The PDK used here is IHP SG13G2 with a modified .lib file: the timing, capacitance and power values were changed, while the .lef, .gds and wire RC files are unchanged. All results below are for the modified .lib, and differ from what the original PDK gives.

## src/rtl/input_and_mar_pkg.sv

```systemverilog
`default_nettype none
// ============================================================================
// Module      : input_and_mar_pkg
// Description : Shared constants for the SAP-2-mini input selector and MAR.
//               ADDR_WIDTH is the CPU-wide address width. It is used as the
//               default WIDTH of the MAR and of its bus interface.
// Revision    : 1.0 - initial release
// ============================================================================
package input_and_mar_pkg;

  // CPU-wide address width (RAM address lines and W-bus address field).
  localparam int ADDR_WIDTH = 8;

endpackage : input_and_mar_pkg
`default_nettype wire

```

## src/rtl/input_and_mar_if.sv

```systemverilog
`default_nettype none
// ============================================================================
// Module      : input_and_mar_if
// Description : Load/select/address bundle between the control side and the
//               MAR.
//                 lm   - load-MAR enable, active high
//                 prog - source select: 1 = switches (in), 0 = W-bus (a)
//                 a    - address from the W-bus (run mode)
//                 in   - address from the front-panel switches (program mode)
//                 out  - registered MAR contents, to the RAM address inputs
//               master : drives lm/prog/a/in and observes out
//               slave  : the MAR itself; it samples lm/prog/a/in and drives out
// Revision    : 1.0 - initial release
// ============================================================================
interface input_and_mar_if
  import input_and_mar_pkg::*;
#(
  parameter int WIDTH = ADDR_WIDTH
);

  logic             lm;
  logic             prog;
  logic [WIDTH-1:0] a;
  logic [WIDTH-1:0] in;
  logic [WIDTH-1:0] out;

  modport master (
    output lm,
    output prog,
    output a,
    output in,
    input  out
  );

  modport slave (
    input  lm,
    input  prog,
    input  a,
    input  in,
    output out
  );

endinterface : input_and_mar_if
`default_nettype wire

```

## src/rtl/input_and_mar.sv

```systemverilog
`default_nettype none
// ============================================================================
// Module      : input_and_mar
// Description : Memory Address Register with program/run input selector for
//               the SAP-2-mini CPU. In run mode the MAR loads from the W-bus
//               (a). In program mode it loads from the front-panel switches
//               (in). The register output drives the RAM address lines.
// Ports       : clk  - system clock, all state changes on its rising edge
//               clr  - synchronous active-high reset. It has priority over a
//                      load.
//               bus  - input_and_mar_if.slave (lm, prog, a, in, out)
// Revision    : 1.0 - initial release
// ============================================================================
module input_and_mar
  import input_and_mar_pkg::*;
#(
  parameter int               WIDTH       = ADDR_WIDTH,
  parameter logic [WIDTH-1:0] RESET_VALUE = '0
) (
  input  wire                 clk,
  input  wire                 clr,
  input_and_mar_if.slave      bus
);

  logic [WIDTH-1:0] mar;

  // The source mux sits in front of the register. out therefore has no
  // combinational path from any input. While lm is low, prog, a and in are
  // ignored.
  always_ff @(posedge clk) begin
    if (clr) begin
      mar <= RESET_VALUE;
    end else if (bus.lm) begin
      mar <= bus.prog ? bus.in : bus.a;
    end
  end

  assign bus.out = mar;

endmodule : input_and_mar
`default_nettype wire

```

## src/flat_wrapper.sv

```systemverilog
// flat-port wrapper written by rule: the top's interface ports become plain ports
module input_and_mar_flat import input_and_mar_pkg::*;
#(
  parameter int               WIDTH       = ADDR_WIDTH,
  parameter logic [WIDTH-1:0] RESET_VALUE = '0
)
  (clk, clr, bus_lm, bus_prog, bus_a, bus_in, bus_out);
  input_and_mar_if #(.WIDTH(WIDTH)) bus_i ();
  input  wire clk;
  input  wire clr;
  input wire logic [$bits(bus_i.lm)-1:0] bus_lm;
  input wire logic [$bits(bus_i.prog)-1:0] bus_prog;
  input wire logic [$bits(bus_i.a)-1:0] bus_a;
  input wire logic [$bits(bus_i.in)-1:0] bus_in;
  output wire logic [$bits(bus_i.out)-1:0] bus_out;
  assign bus_i.lm = bus_lm;
  assign bus_i.prog = bus_prog;
  assign bus_i.a = bus_a;
  assign bus_i.in = bus_in;
  assign bus_out = bus_i.out;
  input_and_mar #(.WIDTH(WIDTH), .RESET_VALUE(RESET_VALUE)) u_core (.clk(clk), .clr(clr), .bus(bus_i));
endmodule
```

## config.mk

```make
export PLATFORM = ihp-sg13g2
export DESIGN_NAME = input_and_mar_flat
export DESIGN_NICKNAME = d
export VERILOG_FILES = /design/src/rtl/input_and_mar_pkg.sv /design/src/rtl/input_and_mar_if.sv /design/src/rtl/input_and_mar.sv /design/src/flat_wrapper.sv
export SDC_FILE = /design/constraint.sdc
export NUM_CORES = 1
export LEC_CHECK = 0
export ABC_CLOCK_PERIOD_IN_PS = 800
export CAP_MARGIN = 40
export CORE_AREA = 25 25 88 91
export CTS_BUF_LIST = sg13g2_buf_2
export DETAILED_ROUTE_END_ITERATION = 8
export DIE_AREA = 0 0 113 116
export DONT_BUFFER_PORTS = 1
export GPL_TIMING_DRIVEN = 0
export LIB_FILES = /design/modified/sg13g2_stdcell_typ_1p20V_25C.lib
export PLACE_DENSITY_LB_ADDON = 0.25
export SETUP_SLACK_MARGIN = 0.05
export SYNTH_ARGS = -nofsm -noshare
export SYNTH_HDL_FRONTEND = slang
export SYNTH_SLANG_ARGS = --single-unit
```

## constraint.sdc

```tcl
create_clock -name clk -period 0.8 [get_ports clk]
set_input_delay 0.16 -clock clk [delete_from_list [all_inputs] [get_ports clk]]
set_output_delay 0.16 -clock clk [all_outputs]
set_load 0.1 [all_outputs]
```

## ihp-sg13g2_excerpts/config.mk

```make
# Excerpt of ihp-sg13g2/config.mk
# The design's config.mk overrides what is set with ?=.
export DONT_USE_CELLS += \
sg13g2_lgcp_1 \
sg13g2_sighold \
sg13g2_slgcp_1 \
sg13g2_dfrbp_2
export IO_PLACER_V ?= Metal2
export IO_PLACER_H ?= Metal3
export CORE_MARGIN ?= 17.5
export PLACE_DENSITY ?= 0.65
export MIN_ROUTING_LAYER    ?= Metal2
export MAX_ROUTING_LAYER    ?= Metal5
```

## ihp-sg13g2_excerpts/tech.lef

```lef
# Excerpt of ihp-sg13g2/lef/sg13g2_tech.lef
LAYER Metal2
  TYPE ROUTING ;
  DIRECTION VERTICAL ;
  PITCH 0.48 ;
  WIDTH 0.20 ;
END Metal2
LAYER Metal3
  TYPE ROUTING ;
  DIRECTION HORIZONTAL ;
  PITCH 0.42 ;
  WIDTH 0.20 ;
END Metal3
LAYER Metal4
  TYPE ROUTING ;
  DIRECTION VERTICAL ;
  PITCH 0.48 ;
  WIDTH 0.20 ;
END Metal4
LAYER Metal5
  TYPE ROUTING ;
  DIRECTION HORIZONTAL ;
  PITCH 0.42 ;
  WIDTH 0.20 ;
END Metal5
# Excerpt of ihp-sg13g2/lef/sg13g2_stdcell.lef
SITE CoreSite
  CLASS CORE ;
  SIZE 0.48 BY 3.78 ;
END CoreSite
```

## ihp-sg13g2_excerpts/setRC.tcl

```tcl
# Excerpt of ihp-sg13g2/setRC.tcl
# kohm/um and pF/um, for estimates until the routed wires are extracted.
set_layer_rc -layer Metal2 -resistance 2.53519E-03 -capacitance 1.69121E-04
set_layer_rc -layer Metal3 -resistance 1.54329E-03 -capacitance 1.82832E-04
set_layer_rc -layer Metal4 -resistance 6.31424E-04 -capacitance 1.66454E-04
set_layer_rc -layer Metal5 -resistance 6.84051E-04 -capacitance 8.57431E-05
set_wire_rc -signal -resistance 2.07259E-03 -capacitance 1.73072E-04
set_wire_rc -clock -resistance 2.48603E-03 -capacitance 1.44812E-04
```

## ihp-sg13g2_excerpts/modified/cells.lib

```liberty
/* modified .lib (not the original values) */
/* An excerpt, not the whole library; the values are the modified ones that the flow read. It holds,
   for a selection of cell families, the type with the most instances after synthesis of run 1. It
   also covers part of the worst setup path after layout of run 1. Delay tables are given for some
   arcs of that path, cut to the rows and columns near its slews and loads. Further tables are
   examples, with their first few index points only. Everything else is left out. */
/* /design/modified/sg13g2_stdcell_typ_1p20V_25C.lib (modified) */
library (sg13g2_stdcell_typ_1p20V_25C) {
  delay_model : table_lookup;
  capacitive_load_unit (1,pf);
  leakage_power_unit : "1pW";
  time_unit : "1ns";
  voltage_unit : "1V";
  input_threshold_pct_fall : 50;
  input_threshold_pct_rise : 50;
  nom_voltage : 1.2;
  output_threshold_pct_fall : 50;
  output_threshold_pct_rise : 50;
  slew_lower_threshold_pct_fall : 20;
  slew_lower_threshold_pct_rise : 20;
  slew_upper_threshold_pct_fall : 80;
  slew_upper_threshold_pct_rise : 80;
  power_lut_template (POWER_7x7ds1) {
    variable_1 : input_transition_time;
    variable_2 : total_output_net_capacitance;
  }
  lu_table_template (TIMING_DELAY_7x7ds1) {
    variable_1 : input_net_transition;
    variable_2 : total_output_net_capacitance;
  }
  power_lut_template (passive_POWER_7x1ds1) {
    variable_1 : input_transition_time;
  }
  cell (sg13g2_a21oi_1) {
    area : 9.072;
    cell_leakage_power : 58.3833;
    pin (Y) {
      direction : "output";
      function : "!((A1*A2)+B1)";
      max_capacitance : 0.3;
      timing () {
        related_pin : "A1";
        timing_sense : negative_unate;
        timing_type : combinational;
        cell_rise (TIMING_DELAY_7x7ds1) {
          index_1 ("0.0186, 0.0966");
          index_2 ("0.001, 0.0234");
          values ( \
            "0.0516012, 0.196573", \
            "0.0799126, 0.232278" \
          );
        }
      }
      internal_power () {
        related_pin : "B1";
        rise_power (POWER_7x7ds1) {
          index_1 ("0.0186, 0.0966, 0.174");
          index_2 ("0.001, 0.0234");
          values ( \
            "0.00222683, 0.00267113", \
            "0.0021678, 0.00242401", \
            "0.00232072, 0.002348" \
          );
        }
      }
    }
    pin (A1) {
      direction : "input";
      capacitance : 0.00262211;
    }
    pin (A2) {
      direction : "input";
      capacitance : 0.00265306;
    }
    pin (B1) {
      direction : "input";
      capacitance : 0.00250411;
    }
  }
  cell (sg13g2_buf_16) {
    area : 45.36;
    cell_leakage_power : 1066.75;
    pin (X) {
      direction : "output";
      function : "A";
      max_capacitance : 4.8;
      timing () {
        related_pin : "A";
        timing_sense : positive_unate;
        timing_type : combinational;
        cell_rise (TIMING_DELAY_7x7ds1) {
          index_1 ("0.0186, 0.0966, 0.174");
          index_2 ("0.001, 0.3744");
          values ( \
            "0.0598875, 0.139038", \
            "0.100163, 0.18059", \
            "0.126288, 0.208873" \
          );
        }
      }
    }
    pin (A) {
      direction : "input";
      capacitance : 0.0189254;
    }
  }
  cell (sg13g2_dfrbpq_1) {
    area : 48.9888;
    cell_leakage_power : 224.627;
    pin (Q) {
      direction : "output";
      function : "IQ";
      max_capacitance : 0.3;
    }
    pin (CLK) {
      direction : "input";
      capacitance : 0.00357289;
      internal_power () {
        rise_power (passive_POWER_7x1ds1) {
          index_1 ("0.0186, 0.0966, 0.174");
          values ( \
            "0.0086165, 0.00831519, 0.00833578" \
          );
        }
      }
    }
    pin (D) {
      direction : "input";
      capacitance : 0.00183131;
    }
    pin (RESET_B) {
      direction : "input";
      capacitance : 0.00656179;
    }
    ff (IQ,IQN) {
      clear : "RESET_B'";
      clocked_on : "CLK";
      next_state : "D";
    }
  }
  cell (sg13g2_dfrbpq_2) {
    area : 50.8032;
    pin (Q) {
      direction : "output";
      function : "IQ";
      max_capacitance : 0.6;
      timing () {
        related_pin : "CLK";
        timing_sense : non_unate;
        timing_type : rising_edge;
        cell_rise (TIMING_DELAY_7x7ds1) {
          index_1 ("0.0186, 0.0966, 0.174");
          index_2 ("0.0468, 0.078, 0.1296");
          values ( \
            "0.196181, 0.231899, 0.290618", \
            "0.226964, 0.262655, 0.321451", \
            "0.248014, 0.283672, 0.342359" \
          );
        }
      }
    }
    pin (CLK) {
      direction : "input";
      capacitance : 0.00358499;
    }
    pin (D) {
      direction : "input";
      capacitance : 0.00183603;
    }
    pin (RESET_B) {
      direction : "input";
      capacitance : 0.00661863;
    }
    ff (IQ,IQN) {
      clear : "RESET_B'";
      clocked_on : "CLK";
      next_state : "D";
    }
  }
  cell (sg13g2_inv_1) {
    area : 5.4432;
    cell_leakage_power : 27.7214;
    pin (Y) {
      direction : "output";
      function : "!(A)";
      max_capacitance : 0.3;
      timing () {
        related_pin : "A";
        timing_sense : negative_unate;
        timing_type : combinational;
        cell_rise (TIMING_DELAY_7x7ds1) {
          index_1 ("0.0186, 0.0966, 0.174");
          index_2 ("0.001, 0.0234");
          values ( \
            "0.0193308, 0.0798031", \
            "0.0374434, 0.119736", \
            "0.0464917, 0.151368" \
          );
        }
      }
    }
    pin (A) {
      direction : "input";
      capacitance : 0.00249468;
    }
  }
  cell (sg13g2_nand2b_1) {
    area : 9.072;
    cell_leakage_power : 73.3123;
    pin (Y) {
      direction : "output";
      function : "!(!A_N*B)";
      max_capacitance : 0.3;
      timing () {
        related_pin : "A_N";
        timing_sense : positive_unate;
        timing_type : combinational;
        cell_rise (TIMING_DELAY_7x7ds1) {
          index_1 ("0.0186, 0.0966, 0.174");
          index_2 ("0.001, 0.0234");
          values ( \
            "0.0562571, 0.126968", \
            "0.0922764, 0.163604", \
            "0.114993, 0.186973" \
          );
        }
      }
    }
    pin (A_N) {
      direction : "input";
      capacitance : 0.00199554;
    }
    pin (B) {
      direction : "input";
      capacitance : 0.00269258;
    }
  }
  cell (sg13g2_o21ai_1) {
    area : 9.072;
    cell_leakage_power : 112.71;
    pin (Y) {
      direction : "output";
      function : "!((A1+A2)*B1)";
      max_capacitance : 0.3;
      timing () {
        related_pin : "A1";
        timing_sense : negative_unate;
        timing_type : combinational;
        cell_rise (TIMING_DELAY_7x7ds1) {
          index_1 ("0.0186, 0.0966");
          index_2 ("0.001, 0.0234");
          values ( \
            "0.0701836, 0.234808", \
            "0.100116, 0.268834" \
          );
        }
      }
      internal_power () {
        related_pin : "B1";
        rise_power (POWER_7x7ds1) {
          index_1 ("0.0186, 0.0966, 0.174");
          index_2 ("0.001, 0.0234, 0.039");
          values ( \
            "0.00191602, 0.00249704, 0.00248842", \
            "0.0017425, 0.00223001, 0.0022741", \
            "0.00191025, 0.00206635, 0.00222062" \
          );
        }
      }
    }
    pin (A1) {
      direction : "input";
      capacitance : 0.00320297;
    }
    pin (A2) {
      direction : "input";
      capacitance : 0.00317357;
    }
    pin (B1) {
      direction : "input";
      capacitance : 0.00304915;
    }
  }
  cell (sg13g2_tiehi) {
    area : 7.2576;
    cell_leakage_power : 27.2911;
    pin (L_HI) {
      direction : "output";
      function : "1";
    }
  }
}
```

Results with the modified .lib:
# [Word-level counts from Yosys, hierarchy flattened]
# Cells that the tools add are included.
[word_totals] ff_bits=8 input_bits=20 out_inout_bits=8 wordCells=2
[classes] mux=1
[ops] operator="$mux W8" n=1

# [Logic depth before layout (Yosys ltp)]
# Gate-level depths: netlist of run 1.
[logic_depth] depth_word=1 depth_mapped=4 mapped_depth_nobuf=3

# [Worst setup path after synthesis of run 1]
# OpenSTA, ideal clock, no wires.
[synth_path] kind="flip-flop to flip-flop" startpoint="reg, netlist name u_core.bus.out[6]" endpoint="reg u_core.mar[6], in the netlist u_core.bus.out[6]" setup_ns=0.105 arrival_time_ns=0.562 required_time_ns=0.695 path_slack_ns=0.133 stages_incl_launch_ff=3 path_buffers=0 synth_period_minus_slack_ns=0.667 cell_sequence="dfrbpq_1 -> o21ai_1 -> a21oi_1"
[synth_rtl] element="to (signal assigned)" line="input_and_mar.sv:34" text="mar <= bus.prog ? bus.in : bus.a;"
[synth_rtl] element="to (decl)" line="input_and_mar.sv:25" text="logic [WIDTH-1:0] mar;"

# [Worst setup path in the final report of run 1]
[layout_path] startpoint="reg u_core.mar[7], in the netlist u_core.bus.out[7]" endpoint="out bus_out[7]"
[layout_rtl] element="to (decl)" line="flat_wrapper.sv:15" text="output wire logic [$bits(bus_i.out)-1:0] bus_out;"
# No word-level cell between the ends.

# [Cells and area after synthesis of run 1, for the excerpt's cell types]
[synth_cells_by_type] lib_cell="o21ai_1" n=16 area_um2=145.2
[synth_cells_by_type] lib_cell="dfrbpq_1" n=8 area_um2=391.9
[synth_cells_by_type] lib_cell="a21oi_1" n=8 area_um2=72.6
[synth_cells_by_type] lib_cell="nand2b_1" n=6 area_um2=54.4
[synth_cells_by_type] lib_cell="buf_16" n=1 area_um2=45.4
[synth_cells_by_type] lib_cell="tiehi" n=1 area_um2=7.3
[synth_cells_by_type] lib_cell="inv_1" n=1 area_um2=5.4
[synth_cells_by_type] lib_cell="types not in the excerpt (2)" n=3 area_um2=52.6
[synth_cells_by_type] lib_cell="total" n=44 area_um2=774.7

# [Worst setup path after layout of run 1, arc by arc]
# With extracted wires. A load is pins plus wire; the timer also models wire resistance, so a delay can differ from the table's value at that load.
[layout_path_start] kind="flip-flop to output port" launch_clock_arrival_ns=0.1705
[layout_arcs] lib_cell="dfrbpq_2" arc="CLK to Q" edge_in_out="rise to rise" wire_delay_in_ns=0.0000 input_slew_ns=0.0629 fanout=2 load_cap_pF=0.1110 arc_delay_ns=0.2850
[layout_path_end] arrival_time_ns=0.4586 required_time_ns=0.6400 path_slack_ns=0.1814

Results with the modified .lib:
==> results by group, run 1 <==
Logic synthesis
  • Synthesized netlist cell count: 44
  • Ys Warns: 1
  • Post-synthesis register bit count: 8
  • Syn_area_per_cell: 17.61 sq um
  • Sequential fraction of the synthesis area: 0.5059
  • Mapped Area: 774.7 sq um
  • Synth cell types: 9

Setup path
  • Setup CP Type: reg -> out
  • Worst-path fanout max: 2
  • Worst Path Required: roughly 640 ps
  • Worst EP arrival: approximately 460 ps
  • Startpoint types: register
  • CP Capture Type: output port

Global route
  • First-pass GRT wire length: roughly 3.1 mm
  • Vias in the first global route: 366
  • Initial antenna violation count: 0
  • Total grt overflow: 0
  • All-layer global routing usage: 0.02395
  • Largest net degree at the start of global routing: 9

Routing
  • Vias: roughly 320
  • WL Metal4: 0 um
  • WL final: 2.164 mm
  • WL Metal3: ~1.1 mm
  • Wl on Metal2: about 1.1 mm
  • DRT antenna net count: 0
  • Via density: between 5 and 6
  • DR WL/cell: ~39 um
  • DRC: 0
  • Initial DRC count: 14
  • DR pass1 iterations: 2

Clock network
  • Post-CTS setup buffers: 0
  • CTS Buffer Depth: 2
  • H-tree depth: 1
  • Clock Latency Late Sink: 170 ps
  • # hold bufs at CTS: 0
  • Clock Sinks: 8
  • Clk root buf: buf_2
  • Worst-path clk slew: approximately 60 ps
  • CTS buffer count: 3
  • TritonCTS clock tree: done

Min path
  • HP Class: in -> reg

Placed design
  • Setup WS pre-CTS: around 38 ps
  • Final Wtd Congestion: about 0.53
  • Post-DP Area: approximately 840 sq um
  • Hpwl dp: 1.801 mm
  • Port bufs: 0

Final layout
  • Layout cell share with drive strength beyond 1: 0.2679
  • Ant diodes: 0
  • Layout Cell Area excl Fill: between 800 and 900 sq um
  • Fill count: between 200 and 300
  • Max FFs per register: 8
  • Layout area overhead: 13.82%
  • # nets final: 78

STA
  • Slew margin rel.: 0.9125
  • Final min period: around 620 ps
  • Final worst-path cycle share: 0.7732
  • Final setup viols: 0
  • Max-fanout violation count: 0
  • FMAX: between 1.5 and 2 GHz
  • Setup ws final: 181.4 ps
  • Fin. max-slew vios: 0
  • Worst Tran Pin Value: approximately 220 ps
  • Setup_tns: 0 ps
  • Final Skew: 0 ps
  • RSZ-0062 raised after global routing: no
  • Final hold vios: 0

Power
  • Pwr per Cell Area: 919.4 nW/um^2
  • Lkg Pwr: roughly 95 nW
  • Peak VDD IR: approximately 3.8 mV

Floorplanning
  • Tap cells: 0
  • FP Rows: 17
  • I/O pins: 28
  • Area of the core: about 4000 sq um
  • Height of the die: 116 um
  • Die Wd: between 100 and 150 um
  • Initial Util: 0.1932
  • Die area: ~13000 sq um

Job
  • Max Cap Viol: 0

Status
  • Status: finished clean
[stage by stage]
stage / total power [mW] / std cells / hold slack [ps] / utilization
floorplan: 0.6133 / 51 / 297.5 / -
global placement: 0.6298 / 51 / 309.5 / 0.2059
detailed placement: 0.6342 / 53 / 304.8 / 0.2095
CTS: 0.8176 / 56 / 121.1 / 0.2167
global route: 0.8542 / 56 / 120.2 / 0.2199
finish: 0.8107 / 56 / 122.2 / 0.2199
[cell usage after synthesis (all sizes together)]
cell	number	area, sq um
a21oi	8	72.58
buf	2	68.95
dfrbpq	8	391.9
inv	1	5.443
nand2b	8	83.46
o21ai	16	145.2
tiehi	1	7.258
[logic make-up after synthesis]
logic type / Yosys count / share of synthesized area
buffers and inverters: 3 / 0.09602
flip-flops: 8 / 0.5059
other: 1 / 0.009368
AND/OR/NAND/NOR: 8 / 0.1077
AO/OA/AOI/OAI: 24 / 0.2810
[routing by layer]
| layer | GRT usage | part of all wire |
|---|---|---|
| Metal2 | 0.05204 | 0.50 |
| Metal3 | 0.04423 | 0.50 |
| Metal5 | 0 | 0 |
| Metal4 | 0 | 0 |
[cell type report]
class / count / area, sq um / share of cell area
Clock buffer: 3 / 27.22 / 0.03086
Multi-Input combinational cell: 32 / 301.2 / 0.3416
Buffer: 2 / 68.95 / 0.07819
Timing Repair Buffer: 2 / 14.52 / 0.01646
Tie cell: 8 / 58.06 / 0.06584
Sequential cell: 8 / 406.4 / 0.4609
Inverter: 1 / 5.443 / 0.006173
[path summary, 6_finish.rpt]
path | startpoint | end | slack [ps] | cells past startpoint
hold / removal | bus_lm | u_core.bus.out[4] | 120 | 2
hold reg to reg | u_core.bus.out[3] | u_core.bus.out[3] | 450 | 2
setup / recovery | u_core.bus.out[7] | bus_out[7] | 180 | 0
setup reg to reg | u_core.bus.out[7] | u_core.bus.out[7] | 240 | 2
[cells in the final DEF (no fill, tap or decap), drive strengths merged]
cell and n:
o21ai 16, a21oi 8, dfrbpq 8, tiehi 8
nand2b 8, buf 7, inv 1
[repair_timing]
action,CTS,global route
cloned,0,0
resized for setup,1,7
setup endpoints to repair,1,9
[power by group]
group,total [mW],switching (mW),internal [mW]
combinational,0.0688,0.0332,0.0356
clock,0.178,0.100,0.0775
sequential,0.564,0.112,0.452
No activity file was read; power rests on OpenSTA's default activity.
==> inputs of run 2 (changes only) <==
--- a/config.mk
+++ b/config.mk
@@ -5,6 +5,7 @@
 export SDC_FILE = /design/constraint.sdc
 export NUM_CORES = 1
 export LEC_CHECK = 0
+export ABC_AREA = 1
 export ABC_CLOCK_PERIOD_IN_PS = 800
 export CAP_MARGIN = 40
 export CORE_AREA = 25 25 88 91
Results with the modified .lib:
==> results by group, run 2 <==
Final layout
  • Area of the multi-input gates: roughly 320 sq um
  • Reg area: 406.4 sq um
  • Fill count: slightly below 300
  • # nets final: about 100
  • Layout Utilization: 0.2326
  • Layout area overhead: 11.02%
  • Layout cell share with drive strength beyond 1: 0.1818
  • Commonest cells after routing, fill and taps aside: nand2_1, inv_1, nand3_1, dfrbpq_2, tiehi
  • Layout Cell Area excl Fill: around 930 sq um
  • Non-filler cells, final: between 70 and 80
  • Ant diodes: 0
  • Commonest non-fill, non-tap cell in the layout: nand2_1
  • Max FFs per register: 8

Routing
  • DR WL/cell: 28.10 um
  • DR pass1 iterations: 3
  • WL final: between 2 and 2.5 mm
  • Via density: 4.935
  • DRT antenna net count: 0
  • Initial DRC count: 15
  • DRC: 0
  • Vias: between 300 and 400

Setup path
  • Critical R2R Capture: u_core.bus.out[2]
  • Worst-path fanout max: 2
  • Setup CP Type: reg -> out
  • Worst EP arrival: ~460 ps
  • Path length in cells of the critical path: 0
  • Startpoint types: register
  • Worst Path Required: ~640 ps
  • CP Capture Type: output port
  • Path depth of the worst reg2reg path: 4
  • Worst r2r src: u_core.bus.out[2]
  • R2R Setup Slk: ~190 ps

Power
  • Combinational power share: 0.071
  • Clock power frac: 0.227
  • Lkg Pwr: ~90 nW
  • Switching portion of total power: 0.3060
  • Peak VDD IR: around 6.0 mV
  • Pwr per Cell Area: between 800 and 900 nW/um^2
  • P_sw: roughly 0.24 mW
  • Int Power: between 0.5 and 0.6 mW
  • Part of the power in registers: 0.703

Clock network
  • Clock Sinks: 8
  • Clock Latency Late Sink: roughly 170 ps
  • Clk root buf: buf_2
  • H-tree depth: 1
  • TritonCTS clock tree: done
  • Post-CTS setup buffers: 0
  • CTS buffer count: 3
  • CTS Buffer Depth: 2
  • Worst-path clk slew: about 60 ps

Min path
  • HP Class: in -> reg
  • Hold EP: u_core.bus.out[6]
  • Hold Path Depth: 3
  • Worst hold start: clr

STA
  • FMAX: between 1.5 and 2 GHz
  • Final hold vios: 0
  • Final min period: slightly above 600 ps
  • Setup_tns: 0 ps
  • RSZ-0062 raised after global routing: no
  • Final worst-path cycle share: 0.7766
  • Slew margin rel.: 0.9261
  • Final setup viols: 0
  • Worst hold slack: 86.20 ps
  • Worst Tran Pin Value: 185.4 ps
  • Fin. max-slew vios: 0
  • Max-fanout violation count: 0
  • Final Skew: 0 ps

Global route
  • First-pass GRT wire length: around 3.2 mm
  • Largest net degree at the start of global routing: 10
  • Initial antenna violation count: 0
  • Total grt overflow: 0
  • All-layer global routing usage: 0.02481
  • Vias in the first global route: around 410

Logic synthesis
  • Ys flop type: dfrbpq_1
  • Top cells by count, synth: nand2_1, inv_1, dfrbpq_1, nand3_1, a21oi_1
  • Ranking of synthesized cells by area: dfrbpq_1, nand2_1, inv_1
  • Largest area contributor in the netlist: dfrbpq_1
  • Synth cell types: 9
  • Mapped Area: ~840 sq um
  • Post-synthesis register bit count: 8
  • Syn_area_per_cell: 12.54 sq um
  • Sequential fraction of the synthesis area: 0.4665
  • Synthesized netlist cell count: 67
  • Top cell type's share of synthesized area: 0.4665
  • Ys Warns: 1
  • Most common cell in the synthesized netlist: nand2_1

Placed design
  • Port bufs: 0
  • Cells after DPL: 74
  • Post-DP Area: slightly below 900 sq um
  • Final Wtd Congestion: 0.4974
  • Hpwl dp: about 1.8 mm

Floorplanning
  • FP Rows: 17
  • Height of the die: 116 um
  • Die area: between 10000 and 15000 sq um
  • Die Wd: about 110 um
  • Tap cells: 0
  • Initial Util: 0.2095
  • I/O pins: 28
  • Area of the core: roughly 4000 sq um

Job
  • Max Cap Viol: 0

Status
  • Status: finished clean
[run 2: cell type report]
| cell class | count | share of cell area |
|---|---|---|
| sequential | 8 | 0.4358 |
| multi-input combinational | 40 | 0.3482 |
| inverter | 18 | 0.1245 |
| tie | 8 | 0.06226 |
| clock buffer | 3 | 0.02918 |
[run 2: how the worst max path moves through the flow]
stage / start / to / slack, ps
2_1_floorplan: u_core.bus.out[0] / u_core.bus.out[0] / 110
3_3_place_gp: u_core.bus.out[0] / u_core.bus.out[0] / 70
3_5_place_dp: u_core.bus.out[7] / u_core.bus.out[7] / 70
4_1_cts: u_core.bus.out[5] / u_core.bus.out[5] / 50
5_1_grt: u_core.bus.out[2] / u_core.bus.out[2] / 130
6_report: u_core.bus.out[4] / bus_out[4] / 180
[run 2: kinds of logic after synthesis]
group                  after synthesis  share of synthesized area
buffers and inverters               18                     0.1382
and+or+nand+nor                     32                     0.2937
DFF                                  8                     0.4665
other                                1                   0.008639
AOI/OAI and AO/OA                    8                    0.09287
[run 2: metrics by stage]
| step | total power [mW] | worst slack [ps] |
|---|---|---|
| 2_1_floorplan | 0.6006 | 109.8 |
| 3_3_place_gp | 0.6159 | 72.08 |
| 3_5_place_dp | 0.6172 | 70.86 |
| 4_1_cts | 0.8011 | 51.12 |
| 5_1_grt | 0.8464 | 125.0 |
| 6_report | 0.7951 | 178.7 |
[run 2: power groups by stage]
stage / Sequential [mW] / Combinational (mW) / Clock [mW]
2_1_floorplan: 0.553 / 0.0481 / 0
3_3_place_gp: 0.560 / 0.0556 / 0
3_5_place_dp: 0.561 / 0.0564 / 0
4_1_cts: 0.554 / 0.0568 / 0.190
5_1_grt: 0.562 / 0.0688 / 0.216
6_report: 0.559 / 0.0561 / 0.180
[run 2: metal layers]
metal	routed length, um	global-route usage
Metal5	0	0
Metal2	1200	0.06259
Metal3	964	0.03891
Metal4	0	0
[run 2: what timing repair did]
action	in CTS	in global routing
endpoints found under the setup margin	1	14
gates resized for setup	1	7
endpoints found under the hold margin	0	0
gates cloned	0	0
hold buffers	0	0
